File: src/rtl/mem_ctrl_icache.sv
// Memory controller between the CPU IF/MEM stages and a byte-serial RAM port.
// Serves byte/half/word data accesses and word fetches through a direct-mapped icache.
module mem_ctrl_icache #(
  parameter int ADDR_WIDTH        = 17,
  parameter int LEN               = 32,
  parameter int BYTE_SIZE         = 8,
  parameter int ICACHE_INDEX_BITS = 4
) (
  input  logic                  clk,
  input  logic                  rst,
  input  logic                  inst_fetch_enabled,
  input  logic [ADDR_WIDTH-1:0] mem_inst_addr,
  output logic [LEN-1:0]        instruction,
  output logic                  inst_ready,
  input  logic                  mem_vis_enabled,
  input  logic [1:0]            memory_vis_signal,
  input  logic [1:0]            mem_vis_size,
  input  logic                  mem_sign_ext,
  input  logic [ADDR_WIDTH-1:0] mem_data_addr,
  input  logic [LEN-1:0]        mem_write_data,
  output logic [LEN-1:0]        mem_read_data,
  output logic                  data_ready,
  input  logic                  icache_flush,
  input  logic [BYTE_SIZE-1:0]  mem_data,
  output logic [BYTE_SIZE-1:0]  writen_data,
  output logic [ADDR_WIDTH-1:0] mem_vis_addr,
  output logic                  mem_wr
);

  localparam int LINES = 1 << ICACHE_INDEX_BITS;
  localparam int TAG_W = ADDR_WIDTH - ICACHE_INDEX_BITS - 2;

  typedef enum logic [1:0] {
    IDLE  = 2'd0,
    READ  = 2'd1,
    WRITE = 2'd2,
    DONE  = 2'd3
  } state_t;

  function automatic logic [ICACHE_INDEX_BITS-1:0] line_index(input logic [ADDR_WIDTH-1:0] a);
    return a[ICACHE_INDEX_BITS+1:2];
  endfunction

  function automatic logic [TAG_W-1:0] tag_of(input logic [ADDR_WIDTH-1:0] a);
    return a[ADDR_WIDTH-1:ICACHE_INDEX_BITS+2];
  endfunction

  // Encoded as N-1 so it compares directly against the byte counter.
  function automatic logic [1:0] size_len(input logic [1:0] size);
    logic [1:0] n;
    case (size)
      2'b00:   n = 2'd0;
      2'b01:   n = 2'd1;
      default: n = 2'd3;
    endcase
    return n;
  endfunction

  function automatic logic [BYTE_SIZE-1:0] byte_lane(input logic [LEN-1:0] w, input logic [1:0] k);
    logic [BYTE_SIZE-1:0] b;
    case (k)
      2'd0:    b = w[BYTE_SIZE-1:0];
      2'd1:    b = w[2*BYTE_SIZE-1:BYTE_SIZE];
      2'd2:    b = w[3*BYTE_SIZE-1:2*BYTE_SIZE];
      default: b = w[4*BYTE_SIZE-1:3*BYTE_SIZE];
    endcase
    return b;
  endfunction

  function automatic logic [LEN-1:0] byte_insert(input logic [LEN-1:0] w, input logic [1:0] k,
                                                 input logic [BYTE_SIZE-1:0] b);
    logic [LEN-1:0] r;
    r = w;
    case (k)
      2'd0:    r[BYTE_SIZE-1:0]             = b;
      2'd1:    r[2*BYTE_SIZE-1:BYTE_SIZE]   = b;
      2'd2:    r[3*BYTE_SIZE-1:2*BYTE_SIZE] = b;
      default: r[4*BYTE_SIZE-1:3*BYTE_SIZE] = b;
    endcase
    return r;
  endfunction

  function automatic logic [LEN-1:0] load_extend(input logic [LEN-1:0] raw, input logic [1:0] size,
                                                 input logic sext);
    logic [LEN-1:0] r;
    case (size)
      2'b00:   r = {{(LEN-BYTE_SIZE){sext & raw[BYTE_SIZE-1]}}, raw[BYTE_SIZE-1:0]};
      2'b01:   r = {{(LEN-2*BYTE_SIZE){sext & raw[2*BYTE_SIZE-1]}}, raw[2*BYTE_SIZE-1:0]};
      default: r = raw;
    endcase
    return r;
  endfunction

  state_t                 state_r, state_s;
  logic [1:0]             cnt_r, cnt_s;
  logic [1:0]             len_r, len_s;
  logic [ADDR_WIDTH-1:0]  base_addr_r, base_addr_s;
  logic                   is_fetch_r, is_fetch_s;
  logic [1:0]             size_r, size_s;
  logic                   sign_ext_r, sign_ext_s;
  logic [LEN-1:0]         wdata_r, wdata_s;
  logic [LEN-1:0]         buf_r, buf_s;
  logic [ADDR_WIDTH-1:0]  vis_addr_r, vis_addr_s;
  logic                   mem_wr_r, mem_wr_s;
  logic [BYTE_SIZE-1:0]   writen_data_r, writen_data_s;
  logic [LEN-1:0]         instruction_r, instruction_s;
  logic [LEN-1:0]         read_data_r, read_data_s;
  logic                   inst_ready_r, inst_ready_s;
  logic                   data_ready_r, data_ready_s;

  logic [LINES-1:0]       valid_r, valid_s;
  logic [TAG_W-1:0]       tag_r  [LINES];
  logic [LEN-1:0]         data_r [LINES];

  logic                   fill_en_s;
  logic [LEN-1:0]         word_s;

  logic [ADDR_WIDTH-1:0]        fetch_base_s;
  logic [ICACHE_INDEX_BITS-1:0] fetch_idx_s;
  logic                         fetch_hit_s;
  logic [1:0]                   acc_len_s;
  logic [ADDR_WIDTH-1:0]        last_addr_s;
  logic [ICACHE_INDEX_BITS-1:0] first_idx_s, last_idx_s;
  logic                         first_match_s, last_match_s;

  assign fetch_base_s  = mem_inst_addr & ~{{(ADDR_WIDTH-2){1'b0}}, 2'b11};
  assign fetch_idx_s   = line_index(fetch_base_s);
  assign fetch_hit_s   = valid_r[fetch_idx_s] && (tag_r[fetch_idx_s] == tag_of(fetch_base_s));
  assign acc_len_s     = size_len(mem_vis_size);
  assign last_addr_s   = mem_data_addr + {{(ADDR_WIDTH-2){1'b0}}, acc_len_s};
  assign first_idx_s   = line_index(mem_data_addr);
  assign last_idx_s    = line_index(last_addr_s);
  assign first_match_s = (tag_r[first_idx_s] == tag_of(mem_data_addr));
  assign last_match_s  = (tag_r[last_idx_s] == tag_of(last_addr_s));

  assign instruction   = instruction_r;
  assign inst_ready    = inst_ready_r;
  assign mem_read_data = read_data_r;
  assign data_ready    = data_ready_r;
  assign writen_data   = writen_data_r;
  assign mem_vis_addr  = vis_addr_r;
  assign mem_wr        = mem_wr_r;

  // Next-state, next-output and icache valid-bit logic.
  always_comb begin
    state_s       = state_r;
    cnt_s         = cnt_r;
    len_s         = len_r;
    base_addr_s   = base_addr_r;
    is_fetch_s    = is_fetch_r;
    size_s        = size_r;
    sign_ext_s    = sign_ext_r;
    wdata_s       = wdata_r;
    buf_s         = buf_r;
    vis_addr_s    = vis_addr_r;
    mem_wr_s      = 1'b0;
    writen_data_s = writen_data_r;
    instruction_s = instruction_r;
    read_data_s   = read_data_r;
    inst_ready_s  = 1'b0;
    data_ready_s  = 1'b0;
    valid_s       = valid_r;
    fill_en_s     = 1'b0;
    word_s        = buf_r;
    case (state_r)
      IDLE: begin
        if (mem_vis_enabled) begin
          base_addr_s = mem_data_addr;
          cnt_s       = 2'd0;
          len_s       = acc_len_s;
          is_fetch_s  = 1'b0;
          size_s      = mem_vis_size;
          sign_ext_s  = mem_sign_ext;
          case (memory_vis_signal)
            2'b01: begin
              state_s    = READ;
              vis_addr_s = mem_data_addr;
              buf_s      = '0;
            end
            2'b10: begin
              state_s       = WRITE;
              vis_addr_s    = mem_data_addr;
              mem_wr_s      = 1'b1;
              wdata_s       = mem_write_data;
              writen_data_s = byte_lane(mem_write_data, 2'd0);
              // Keep fetched code coherent with stores that touch a cached word.
              if (first_match_s) begin
                valid_s[first_idx_s] = 1'b0;
              end else begin
                valid_s[first_idx_s] = valid_r[first_idx_s];
              end
              if (last_match_s) begin
                valid_s[last_idx_s] = 1'b0;
              end else begin
                valid_s[last_idx_s] = valid_s[last_idx_s];
              end
            end
            default: begin
              state_s      = DONE;
              data_ready_s = 1'b1;
            end
          endcase
        end else if (inst_fetch_enabled) begin
          if (fetch_hit_s) begin
            state_s       = DONE;
            instruction_s = data_r[fetch_idx_s];
            inst_ready_s  = 1'b1;
          end else begin
            state_s     = READ;
            base_addr_s = fetch_base_s;
            vis_addr_s  = fetch_base_s;
            cnt_s       = 2'd0;
            len_s       = 2'd3;
            is_fetch_s  = 1'b1;
            size_s      = 2'b10;
            sign_ext_s  = 1'b0;
            buf_s       = '0;
          end
        end else begin
          state_s = IDLE;
        end
      end
      READ: begin
        word_s = byte_insert(buf_r, cnt_r, mem_data);
        buf_s  = word_s;
        if (cnt_r == len_r) begin
          state_s = DONE;
          if (is_fetch_r) begin
            instruction_s = word_s;
            inst_ready_s  = 1'b1;
            fill_en_s     = 1'b1;
            valid_s[line_index(base_addr_r)] = 1'b1;
          end else begin
            read_data_s  = load_extend(word_s, size_r, sign_ext_r);
            data_ready_s = 1'b1;
          end
        end else begin
          cnt_s      = cnt_r + 2'd1;
          vis_addr_s = base_addr_r + {{(ADDR_WIDTH-2){1'b0}}, cnt_s};
        end
      end
      WRITE: begin
        if (cnt_r == len_r) begin
          state_s      = DONE;
          data_ready_s = 1'b1;
        end else begin
          cnt_s         = cnt_r + 2'd1;
          vis_addr_s    = base_addr_r + {{(ADDR_WIDTH-2){1'b0}}, cnt_s};
          mem_wr_s      = 1'b1;
          writen_data_s = byte_lane(wdata_r, cnt_s);
        end
      end
      DONE: begin
        state_s = IDLE;
      end
      default: begin
        state_s = IDLE;
      end
    endcase
  end

  // Control and output registers; flush overrides any same-edge fill.
  always_ff @(posedge clk) begin
    if (rst) begin
      state_r       <= IDLE;
      cnt_r         <= 2'd0;
      len_r         <= 2'd0;
      base_addr_r   <= '0;
      is_fetch_r    <= 1'b0;
      size_r        <= 2'b00;
      sign_ext_r    <= 1'b0;
      wdata_r       <= '0;
      buf_r         <= '0;
      vis_addr_r    <= '0;
      mem_wr_r      <= 1'b0;
      writen_data_r <= '0;
      instruction_r <= '0;
      read_data_r   <= '0;
      inst_ready_r  <= 1'b0;
      data_ready_r  <= 1'b0;
      valid_r       <= '0;
    end else begin
      state_r       <= state_s;
      cnt_r         <= cnt_s;
      len_r         <= len_s;
      base_addr_r   <= base_addr_s;
      is_fetch_r    <= is_fetch_s;
      size_r        <= size_s;
      sign_ext_r    <= sign_ext_s;
      wdata_r       <= wdata_s;
      buf_r         <= buf_s;
      vis_addr_r    <= vis_addr_s;
      mem_wr_r      <= mem_wr_s;
      writen_data_r <= writen_data_s;
      instruction_r <= instruction_s;
      read_data_r   <= read_data_s;
      inst_ready_r  <= inst_ready_s;
      data_ready_r  <= data_ready_s;
      valid_r       <= icache_flush ? {LINES{1'b0}} : valid_s;
    end
  end

  // Icache tag/data storage; contents are meaningless while the valid bit is clear.
  always_ff @(posedge clk) begin
    if (fill_en_s && !rst) begin
      tag_r[line_index(base_addr_r)]  <= tag_of(base_addr_r);
      data_r[line_index(base_addr_r)] <= word_s;
    end
  end

endmodule
File: config.mk
export PLATFORM = ihp-sg13g2
export DESIGN_NAME = mem_ctrl_icache
export DESIGN_NICKNAME = d
export VERILOG_FILES = /design/src/rtl/mem_ctrl_icache.sv
export SDC_FILE = /design/constraint.sdc
export NUM_CORES = 1
export LEC_CHECK = 0
export ABC_AREA = 1
export BUFFER_PORTS_ARGS = -buffer_cell sg13g2_buf_1
export CELL_PAD_IN_SITES_DETAIL_PLACEMENT = 1
export CELL_PAD_IN_SITES_GLOBAL_PLACEMENT = 2
export CORE_MARGIN = 24
export CORE_UTILIZATION = 45
export CTS_CLUSTER_DIAMETER = 100
export CTS_CLUSTER_SIZE = 7
export DETAILED_ROUTE_END_ITERATION = 16
export PLACE_DENSITY_LB_ADDON = 0.1
export SYNTH_ARGS = -nofsm -noshare
export SYNTH_HDL_FRONTEND = slang
export SYNTH_SLANG_ARGS = --single-unit
export TNS_END_PERCENT = 10
File: constraint.sdc
create_clock -name clk -period 4.1 [get_ports clk]
set_clock_uncertainty 0.15 [all_clocks]
set_input_delay 0.615 -clock clk [delete_from_list [all_inputs] [get_ports clk]]
set_output_delay 0.615 -clock clk [all_outputs]
set_load 0.05 [all_outputs]
Yosys cells after proc, flatten, opt, wreduce, memory -nomap -nowiden
Memory sizes are Yosys's and may differ from the RTL's.
Cells that the tools add are included.
Cells by class
  div/mod/pow operators: 0
  eq/ne operators: 30
  add/sub/neg operators: 3
  $mul: 0
  reduce and logical (&&, ||, !) cells: 28
  bitwise operators: 8
  order comparisons: 7
  muxes and demuxes: 98
  shift operators: 0
Operators by type and width (number)
  32-bit two-way mux: 10
  32-bit one-hot mux with 2 select lines: 3
  16-bit two-way mux: 9
  17-bit two-way mux: 6
  8-bit two-way mux: 9
  17-bit by 2-bit adder with 17-bit output: 2
  17-bit one-hot mux with 2 select lines: 1
  11-bit == test: 3
  16-bit AND: 2
  16-bit bitwise mux: 2
  16-bit inverter: 2
  16-bit one-hot mux with 2 select lines: 1
  1-bit two-way mux: 28
  2-bit two-way mux: 14
  8-bit one-hot mux with 3 select lines: 1
  4-bit by 5-bit < comparator with 1-bit output, second input constant: 4
  2-bit != test, second input constant: 9
  16-bit bitwise OR: 1
  8-bit one-hot mux with 2 select lines: 1
  1-bit binary-select mux with 4-bit select: 3
  1-bit demux with 4-bit select: 3
  2-bit by 1-bit == test with 1-bit output, second input constant: 6
  4-bit by 1-bit greater-or-equal comparator with 1-bit output, second input constant: 3
  2-bit one-hot mux with 2 select lines: 3
  other kinds (21): 48
Storage, ports and cells
  word-level logic and storage cells: 193
  input bits: 84
  memories: 2
  bits in latches: 0
  flip-flop bits (word level): 199
  RAM bits: 688
  memory bits (read-only): 0
Memory list
  data_r: depth 16, width 32, rd ports 1, clocked after Yosys merged registers in 0, wr ports 1, line 113  | logic [LEN-1:0] data_r [LINES];
  tag_r: depth 16, width 11, rd ports 3, clocked after Yosys merged registers in 0, wr ports 1, line 112  | logic [TAG_W-1:0] tag_r [LINES];

Logic depth before layout (Yosys ltp)
Gate-level depths: netlist of the first run.
  depth after elaboration: 17
  gate-level depth with buffers: 26
  gate-level depth less buffers: 20

Worst setup path after synthesis of the first run
Ideal clock, no wire load.
  kind: input -> register
  start point: in mem_data_addr[3]
  end point: reg valid_r[12]
  stages: 23
  arrival: 2.315 ns
  path slack: 1.511 ns
  library setup time: 0.123 ns
  path buffers: 6
  path through: buf_8 -> nand2_2 -> inv_4 -> buf_16 -> nand2_2 -> nor3_2 -> nand3_1 -> buf_4 -> nor3_2 -> nand3_1 -> buf_4 -> nor3_2 -> nand2_1 -> nand2_2 -> nand2_1 -> nand2_1 -> nand2_2 -> nor3_2 -> buf_8 -> buf_16 -> nand3_1 -> nand2_2 -> a21oi_2
Between the ends
  longest elaborated chain between the ends: 17
  elaborated cells on any way between the ends: 32
RTL lines
  from (decl): line 19  | input logic [ADDR_WIDTH-1:0] mem_data_addr,
  4-bit by 5-bit < comparator with 1-bit output (implied by the code) or 4-bit by 1-bit greater-or-equal comparator with 1-bit output (tied branches): line 188, 190
  1-bit logical AND (implied by the code): line 188, 190
  1-bit two-way mux (implied by the code): line 188, 190
  1-bit demux with 4-bit select: line 188, 190
  16-bit inverter (no source line)
  16-bit AND (no source line)
  16-bit two-way mux: line 187  | if (first_match_s) begin
  16-bit two-way mux: line 174  | case (memory_vis_signal)
  16-bit two-way mux: line 167  | if (mem_vis_enabled) begin
  16-bit two-way mux: line 165  | case (state_r)
  1-bit binary-select mux with 4-bit select: line 195  | valid_s[last_idx_s] = valid_s[last_idx_s];
  1-bit two-way mux (implied by the code): line 195
  16-bit bitwise mux: line 195
  16-bit two-way mux *: line 192  | if (last_match_s) begin
  16-bit two-way mux *: line 174
  16-bit two-way mux *: line 167
  16-bit one-hot mux with 2 select lines *: line 165
  to (signal assigned): line 299  | valid_r <= icache_flush ? {LINES{1'b0}} : valid_s;
  to (decl): line 111  | logic [LINES-1:0] valid_r, valid_s;
Mark *: on every way between the ends. The rest lies on a longest branch, timed or not. The select of a mux whose other input is x is not followed.
A chain may end at the register's enable or synchronous reset.

Worst setup path in the final report of the first run
  start point: in mem_inst_addr[2]
  end point: reg instruction_r[17] (netlist: instruction[17])
Between the ends
  longest elaborated chain between the ends: 5
  elaborated cells on any way between the ends: 12
RTL lines
  from (decl): line 12  | input logic [ADDR_WIDTH-1:0] mem_inst_addr,
  memory 16 x 11 bit (tied with other cells)
  11-bit == test (tied with other cells): line 128  | assign fetch_hit_s = valid_r[fetch_idx_s] && (tag_r[fetch_idx_s] == tag_of(fetch_base_s));
  1-bit logical AND or 32-bit two-way mux (tied branches): line 128, 203
  2-bit != test (no source line) or 32-bit two-way mux (tied branches)
  6-bit AND reduction (no source line) or 32-bit one-hot mux with 2 select lines (tied branches)
  to (signal assigned): line 295  | instruction_r <= instruction_s;
  to (decl): line 106  | logic [LEN-1:0] instruction_r, instruction_s;
Parallel ways exist; a longest one is shown, timed or not. The select of a mux whose other input is x is not followed.

==> flow_summary_export.csv, run 1 <==
group,metric,value,unit
drt,dr.pass1.iters,5,
final_layout,final_standard_cell_utilization_of_the_core,0.5380,
final_layout,register_area,43400,µm²
setup_path,worstPathRequired,4.23,ns
grt,grt_start_max_net_pins,17,
setup_path,timing_worst_setup_path_type,"in2reg",
timing,timing.final.max_slew_violations,0,
clock_network,cts.repair.resized,0,
setup_path,r2r-start,"state_r[0]",
timing,worst_pin_slew,0.7855,ns
place,placement.cell_area,94170,µm²
status,violations_in_the_final_reports,"max-fanout violations",
grt,gr-usage-all-layers,0.1281,
setup_path,startpoint_type,"primary input",
yosys,number_of_storage_elements_in_the_synthesis_netlist,886,
clock_network,cts.repair_timing.setup_buffer_count,0,
grt,first_global_vias,44180,
timing,post-route-min-period,3.581,ns
setup_path,worst-endpoint-arrival,3.71,ns
setup_path,timing.critical_path.cells,"buf_1 > buf_1 > buf_1 > buf_1 > o21ai_1 > a21oi_1 > nand3b_1 > a21oi_1 > nor3_1 > nand4_1 > nor2_1 > nand4_1 > nand2_1 > buf_2 > buf_1 > buf_1 > o21ai_1 > nor2_1",
yosys,syn_avg_cell_area,15.29,µm²
timing,grt_setup_unrepaired,"false",
pwr,p_clk_frac,0.376,
yosys,yosysSeqAreaShare,0.5035,
drt,wirelength,237900,µm
timing,timing.final.setup_violations,0,
setup_path,cell_seen_most_often_among_critical_path_stages,"buf_1",
grt,overflow,0,
hold_path,hold_path_class,"reg2reg",
job,max-cap-violations,0,
setup_path,ff2ff_setup_slack,0.99,ns
final_layout,multi_input_logic_area,34990,µm²
clock_network,cts.htree.levels,5,
grt,grt_first_pass_wirelength,347600,µm
pwr,vdd_ir_drop_max,8.124,mV
yosys,ys_warn_count,1,
pwr,power.share.switching,0.2196,
clock_network,clock-sinks,886,
setup_path,critPathCaptureType,"flop",
setup_path,timing.critical_path.buf_inv,7,
timing,whs,0.1371,ns
clock_network,cts_made_buffers,177,
timing,timing_limited_maximum_frequency,279.3,MHz
final_layout,antenna-diode-count,0,
die,floorplan.die_area,235900,µm²
pwr,power.combinational.fraction,0.120,
place,globalplace.congestion,0.5265,
die,die_width,485.7,µm
place,buffer_ports.inserted,173,
drt,metal3_length,115700,µm
timing,setup-tns-final,0,ns
drt,avgRoutedWirePerCell,34.04,µm
drt,post_drt_via_cell_ratio,5.981,
timing,max_fanout_violation_count,1,
drt,detailedRoute.firstIterationViolations,2161,
timing,timing.final.crit_share,0.8734,
grt,grt_antenna_before_repair,0,
status,status,"finished, violations left",
setup_path,critical_path.slowest_cell,"nand2_1",
pwr,power_density,242.9,nW/µm²
drt,route.layer.metal2.wl,116200,µm
die,die_h,485.7,µm
timing,finalHoldViolations,0,
setup_path,regToRegEndpoint,"tag_r[3][5]",
final_layout,layout.nets,7074,
die,core.rowCount,115,
die,number_of_top_level_pins,176,
drt,vias,41810,
hold_path,whs_endpoint,"data_r[14][26]",
timing,slew_headroom,0.6867,
die,tapCellCount,0,
hold_path,hold_path_startpoint,"data_r[14][26]",
drt,top_layer,"Metal5",
yosys,synth_cells,5637,
die,coreArea,190100,µm²
final_layout,area_delta_synth_final,18.63,%
pwr,power_switching,5455,µW
final_layout,filler_cell_count,12910,
pwr,internal-power,19380,µW
setup_path,max_stage_delay,0.31,ns
hold_path,min_delay_path_depth,2,
pwr,totalPowerFinal,24840,µW
clock_network,clkLatencyLatePin,0.42,ns
yosys,syn-cell-area,86210,µm²
drt,antenna_violating_nets_post_route,0,
place,dp_hpwl,184400,µm
die,starting_utilization_of_the_core_area,0.4535,
setup_path,critical_path_fanout_max,8,
drt,detailroute.wirelength.metal4,5952,µm
setup_path,crit_family,"buffers and inverters",
final_layout,final_standard_cell_area_without_fillers,102300,µm²
clock_network,cts.root.buffer_cell,"buf_16",
pwr,p_leak,5.373,µW
setup_path,reg2reg_depth,13,
clock_network,ctsLongestPathBuffers,4,
drt,detail_route.drc_violations,0,
yosys,synth_top_flop_cell,"dfrbpq_1",
clock_network,cts_tree,"built",
clock_network,clkTransAtPathRegs,0.02,ns
pwr,p_seq_frac,0.504,
clock_network,cts.hold.buffers_added,0,
yosys,synthDistinctLibCells,33,
final_layout,layout-drive-gt1-share,0.04291,
layout make-up:
cell class | instances | share of cell area
Sequential cell | 886 | 0.4244
Multi-Input combinational cell | 3672 | 0.3421
Clock buffer | 179 | 0.07918
Timing Repair Buffer | 874 | 0.06500
Clock inverter | 1 | 0.00007097
Tie cell | 886 | 0.06288
Inverter | 493 | 0.02635
power groups by stage:
stage / clock network (µW) / registers [µW] / logic [µW]
CTS: 9360 / 12500 / 2970
detailed placement: 0 / 12600 / 2940
floorplan: 0 / 12800 / 1710
global placement: 0 / 12600 / 2890
global route: 9730 / 12600 / 3300
finish: 9340 / 12500 / 2970
cell families (layout without fill, tap and decap cells):
family                 count (synthesis)  count (layout)  share of synthesized area
other                                  1             886                 0.00008419
multiplexers                         292             292                    0.06146
AO/OA/AOI/OAI                       1676            1676                     0.1836
buffers and inverters               1078            1547                    0.09059
flip-flops                           886             886                     0.5035
XOR/XNOR                              46              46                   0.007746
AND/OR/NAND/NOR                     1658            1658                     0.1530
registers in the layout, indices dropped and copies added (netlist names), 8 cells and up:
name and cells:
data_r 512, buf_r 32, valid_r 16, base_addr_r 17, wdata_r 32, mem_vis_addr 17, writen_data 8, mem_read_data 32
instruction 32, tag_r 176
metal layers:
| layer | vias to the layer above | GRT usage |
|---|---|---|
| Metal1 | 21350 | - |
| Metal5 | - | 0 |
| Metal2 | 19620 | 0.2890 |
| Metal4 | 8 | 0.001494 |
| Metal3 | 837 | 0.2271 |
synthesized netlist by cell type (4+ instances only):
master,n,area share
inv_1,489,0.031
nand3b_1,11,0.0016
o21ai_1,789,0.083
dfrbpq_1,886,0.50
nand2_2,18,0.0023
buf_8,19,0.0052
xnor2_1,41,0.0069
and2_1,7,0.00074
a22oi_1,132,0.017
nand2_1,703,0.059
nor3_1,59,0.0062
a21o_1,33,0.0049
mux2_1,292,0.061
nand2b_1,55,0.0058
nand4_1,14,0.0018
nor2_1,404,0.034
nor4_1,9,0.0011
xor2_1,5,0.00084
nand3_1,313,0.033
buf_4,39,0.0066
a21oi_1,673,0.071
buf_2,110,0.012
nor2b_1,54,0.0057
nor2_2,6,0.00076
buf_1,415,0.035
a21oi_2,11,0.0019
a221oi_1,38,0.0064
nor3_2,4,0.00076
how the worst max path moves through the flow:
stage,end,startpoint,slack [ns],cells after the start
floorplan,valid_r[12],mem_data_addr[3],1.51,23
global placement,instruction[10],mem_inst_addr[2],0.16,18
detailed placement,instruction[17],mem_inst_addr[2],0.09,18
CTS,instruction[13],mem_inst_addr[2],0.61,18
global route,instruction[14],mem_inst_addr[4],0.31,21
finish,instruction[17],mem_inst_addr[2],0.52,18
cell usage in the layout (no fill, tap or decap):
master | netlist | final
dfrbpq_1 | 886 | 886
tiehi | 1 | 886
buf_1 | 415 | 797
o21ai_1 | 789 | 789
nand2_1 | 703 | 703
a21oi_1 | 673 | 673
inv_1 | 489 | 489
nor2_1 | 404 | 404
nand3_1 | 313 | 313
mux2_1 | 292 | 292
buf_16 | 2 | 178
a22oi_1 | 132 | 132
buf_2 | 110 | 60
nor3_1 | 59 | 59
nand2b_1 | 55 | 55
nor2b_1 | 54 | 54
xnor2_1 | 41 | 41
a221oi_1 | 38 | 38
a21o_1 | 33 | 33
nand2_2 | 18 | 18
nand4_1 | 14 | 14
nand3b_1 | 11 | 11
a21oi_2 | 11 | 11
nor4_1 | 9 | 9
buf_8 | 19 | 9
buf_4 | 39 | 9
and2_1 | 7 | 7
nor2_2 | 6 | 6
xor2_1 | 5 | 5
inv_2 | 3 | 4
nor3_2 | 4 | 4
and4_1 | 1 | 1
inv_4 | 1 | 1
stage by stage:
step	cells	setup slack (ns)
floorplan	6522	1.511
global placement	6811	0.1562
detailed placement	6811	0.08767
CTS	6991	0.6105
global route	6991	0.3096
finish	6991	0.5192
worst register-to-register path, stage by stage, from the launching register on:
cell,delay [ns]
dfrbpq_1,0.22
inv_1,0.07
nor2_1,0.10
inv_1,0.19
nor2_1,0.20
nand2_1,0.13
nor2_1,0.29
buf_1,0.23
buf_1,0.12
nand2_1,0.42
buf_2,0.30
buf_2,0.20
buf_1,0.22
o21ai_1,0.13
Power figures use the tool's default switching activity.
==> run 2: changes to the inputs <==
--- a/config.mk
+++ b/config.mk
@@ -7,14 +7,16 @@
 export LEC_CHECK = 0
 export ABC_AREA = 1
 export BUFFER_PORTS_ARGS = -buffer_cell sg13g2_buf_1
+export CAP_MARGIN = 20
 export CELL_PAD_IN_SITES_DETAIL_PLACEMENT = 1
 export CELL_PAD_IN_SITES_GLOBAL_PLACEMENT = 2
 export CORE_MARGIN = 24
-export CORE_UTILIZATION = 45
+export CORE_UTILIZATION = 37
 export CTS_CLUSTER_DIAMETER = 100
 export CTS_CLUSTER_SIZE = 7
 export DETAILED_ROUTE_END_ITERATION = 16
 export PLACE_DENSITY_LB_ADDON = 0.1
+export SLEW_MARGIN = 20
 export SYNTH_ARGS = -nofsm -noshare
 export SYNTH_HDL_FRONTEND = slang
 export SYNTH_SLANG_ARGS = --single-unit
==> constraint.sdc (replaced) <==
create_clock -name clk -period 3.1 [get_ports clk]
set_clock_uncertainty 0.15 [all_clocks]
set_input_delay 0.465 -clock clk [delete_from_list [all_inputs] [get_ports clk]]
set_output_delay 0.465 -clock clk [all_outputs]
set_load 0.05 [all_outputs]
==> run 2 against run 1 <==
Net effect:
- the run still ends with max-fanout violations unresolved
- largest cell class unchanged
- clock power grew 34%
- critical path depth grew 5
- clock-buffer cell count grew 2
- via count shrank 0.33%
- critical path type unchanged
==> flow_summary_export.csv, run 2 (synthesized netlist as in run 1, its figures left out) <==
group,metric,value,unit
setup_path,critical_path_fanout_max,8,
timing,max_fanout_violation_count,1,
status,status,"finished, violations left",
drt,dr.pass1.iters,5,
place,buffer_ports.inserted,173,
setup_path,regToRegEndpoint,"data_r[7][14]",
die,die_h,530.7,µm
setup_path,startpoint_type,"primary input",
timing,slew_headroom,0.7319,
grt,grt_start_max_net_pins,17,
die,tapCellCount,0,
final_layout,largest_reg_flops,512,
pwr,vdd_ir_drop_max,18.59,mV
final_layout,layout-drive-gt1-share,0.06403,
pwr,internal-power,25920,µW
place,dp_hpwl,192000,µm
drt,vias,41680,
grt,gr-usage-all-layers,0.1106,
pwr,p_seq_frac,0.498,
clock_network,clock-sinks,886,
setup_path,crit_family,"simple AND/OR/NAND/NOR gates",
setup_path,worstSetupStartpoint,"mem_data_addr[3]",
final_layout,area_delta_synth_final,21.85,%
setup_path,timing.critical_path.cells,"buf_1 > nand2_2 > inv_4 > nand3_1 > nand2_1 > nand2_1 > inv_1 > buf_8 > buf_4 > buf_1 > nand2_1 > nand3_1 > nand2_1 > nand2_1 > nor2_1 > nand3_1 > nand2_2 > nor3_2 > buf_8 > buf_8 > nand3_1 > nand2_1 > a21oi_1",
pwr,power_density,316.6,nW/µm²
final_layout,filler_cell_count,16080,
die,die_width,530.7,µm
die,coreArea,231600,µm²
pwr,power.share.switching,0.2206,
timing,timing.final.setup_violations,0,
drt,antenna_violating_nets_post_route,0,
drt,avgRoutedWirePerCell,34.08,µm
setup_path,crit_path_end,"valid_r[5]",
setup_path,timing.critical_path.buf_inv,8,
final_layout,final_standard_cell_area_without_fillers,105100,µm²
die,core.rowCount,127,
setup_path,reg2reg_depth,11,
hold_path,min_delay_path_depth,3,
clock_network,cts.htree.levels,5,
pwr,totalPowerFinal,33260,µW
timing,whs,0.09760,ns
grt,first_global_vias,44790,
timing,timing.final.max_slew_violations,0,
hold_path,hold_path_class,"in2reg",
clock_network,clkLatencyLatePin,0.43,ns
setup_path,critical_path.slowest_cell,"nand3_1",
timing,setup-tns-final,0,ns
final_layout,regMostFlops,"data_r",
setup_path,cp.depth,23,
clock_network,cts_tree,"built",
die,number_of_top_level_pins,176,
timing,worst_pin_slew,0.6721,ns
timing,timing_limited_maximum_frequency,349.6,MHz
final_layout,antenna-diode-count,0,
setup_path,timing_worst_setup_path_type,"in2reg",
setup_path,cell_seen_most_often_among_critical_path_stages,"nand2_1",
status,violations_in_the_final_reports,"max-fanout violations",
pwr,p_leak,7.845,µW
setup_path,max_stage_delay,0.29,ns
timing,finalHoldViolations,0,
final_layout,largest_registers_ranked_by_flip_flop_count,"data_r: 512 flops, tag_r: 176 flops",
timing,layout_setup_ws,0.2396,ns
clock_network,cts.root.buffer_cell,"buf_16",
setup_path,critPathCaptureType,"flop",
final_layout,layout.nets,7231,
drt,post_drt_via_cell_ratio,5.826,
timing,grt_setup_unrepaired,"false",
place,placement.cell_area,96380,µm²
place,globalplace.congestion,0.5197,
grt,grt_first_pass_wirelength,353500,µm
final_layout,layout.cells.most_common_list,"886 x dfrbpq_1, 886 x tiehi, 789 x o21ai_1",
drt,wirelength,243800,µm
grt,overflow,0,
pwr,power_switching,7336,µW
die,floorplan.die_area,281600,µm²
setup_path,worst-endpoint-arrival,3.01,ns
clock_network,ctsLongestPathBuffers,4,
place,place_ws,-0.3365,ns
die,starting_utilization_of_the_core_area,0.3723,
drt,detail_route.drc_violations,0,
setup_path,worstPathRequired,3.25,ns
clock_network,cts_made_buffers,178,
grt,grt_antenna_before_repair,0,
pwr,p_clk_frac,0.376,
pwr,power.combinational.fraction,0.126,
timing,timing.final.crit_share,0.9227,
setup_path,r2r-start,"size_r[1]",
job,max-cap-violations,0,
drt,detailedRoute.firstIterationViolations,1848,
timing,post-route-min-period,2.860,ns
clock_network,clkTransAtPathRegs,0.02,ns
setup_path,ff2ff_setup_slack,0.42,ns
run 2: worst min path at each step:
stage                             startpoint       endpoint  slack (ns)
after global routing       mem_write_data[6]     wdata_r[6]       0.009
after floorplan                   state_r[0]         mem_wr        0.11
after CTS                  mem_write_data[6]     wdata_r[6]      0.0004
after global placement         data_r[12][7]  data_r[12][7]        0.13
after detailed placement       data_r[6][28]  data_r[6][28]        0.13
final                     mem_write_data[13]    wdata_r[13]         0.1
run 2: worst min-delay path: stages:
cell and delay, ns:
buf_1 0.07, inv_1 0.04, a21oi_1 0.05
run 2: area by class of cell:
cell class / instances / area, µm² / area share
tie: 886 / 6430 / 0.06121
sequential: 886 / 43400 / 0.4132
inverter: 493 / 2694 / 0.02565
clock buffer: 181 / 8167 / 0.07774
multi-input combinational: 3672 / 35000 / 0.3332
timing repair buffer: 1030 / 9317 / 0.08869
clock inverter: 5 / 38.10 / 0.0003627
run 2: routing by layer:
metal,global-route usage,vias up,routed length (µm)
Metal3,0.2010,415,121700
Metal4,0.0007197,4,3231
Metal5,0,-,23
Metal1,-,21660,-
Metal2,0.2437,19590,118900
run 2: stage by stage:
step           instances    util
5_1_grt             7153  0.4536
2_1_floorplan       6522       -
6_report            7153  0.4536
4_1_cts             7153  0.4536
3_5_place_dp        6939  0.4162
3_3_place_gp        6939  0.4162
run 2: timing repair:
item,CTS,global route
endpoints found under the hold margin,28,0
hold buffers,28,0
setup buffers,0,0
endpoints found under the setup margin,0,15
resized for setup,0,2
run 2: power groups by stage:
stage | Sequential, µW | Clock [µW] | Combinational (µW)
CTS | 16600 | 12600 | 4210
global route | 16600 | 13100 | 4650
floorplan | 16900 | 0 | 2260
detailed placement | 16700 | 0 | 4160
finish | 16600 | 12500 | 4190
global placement | 16700 | 0 | 4130
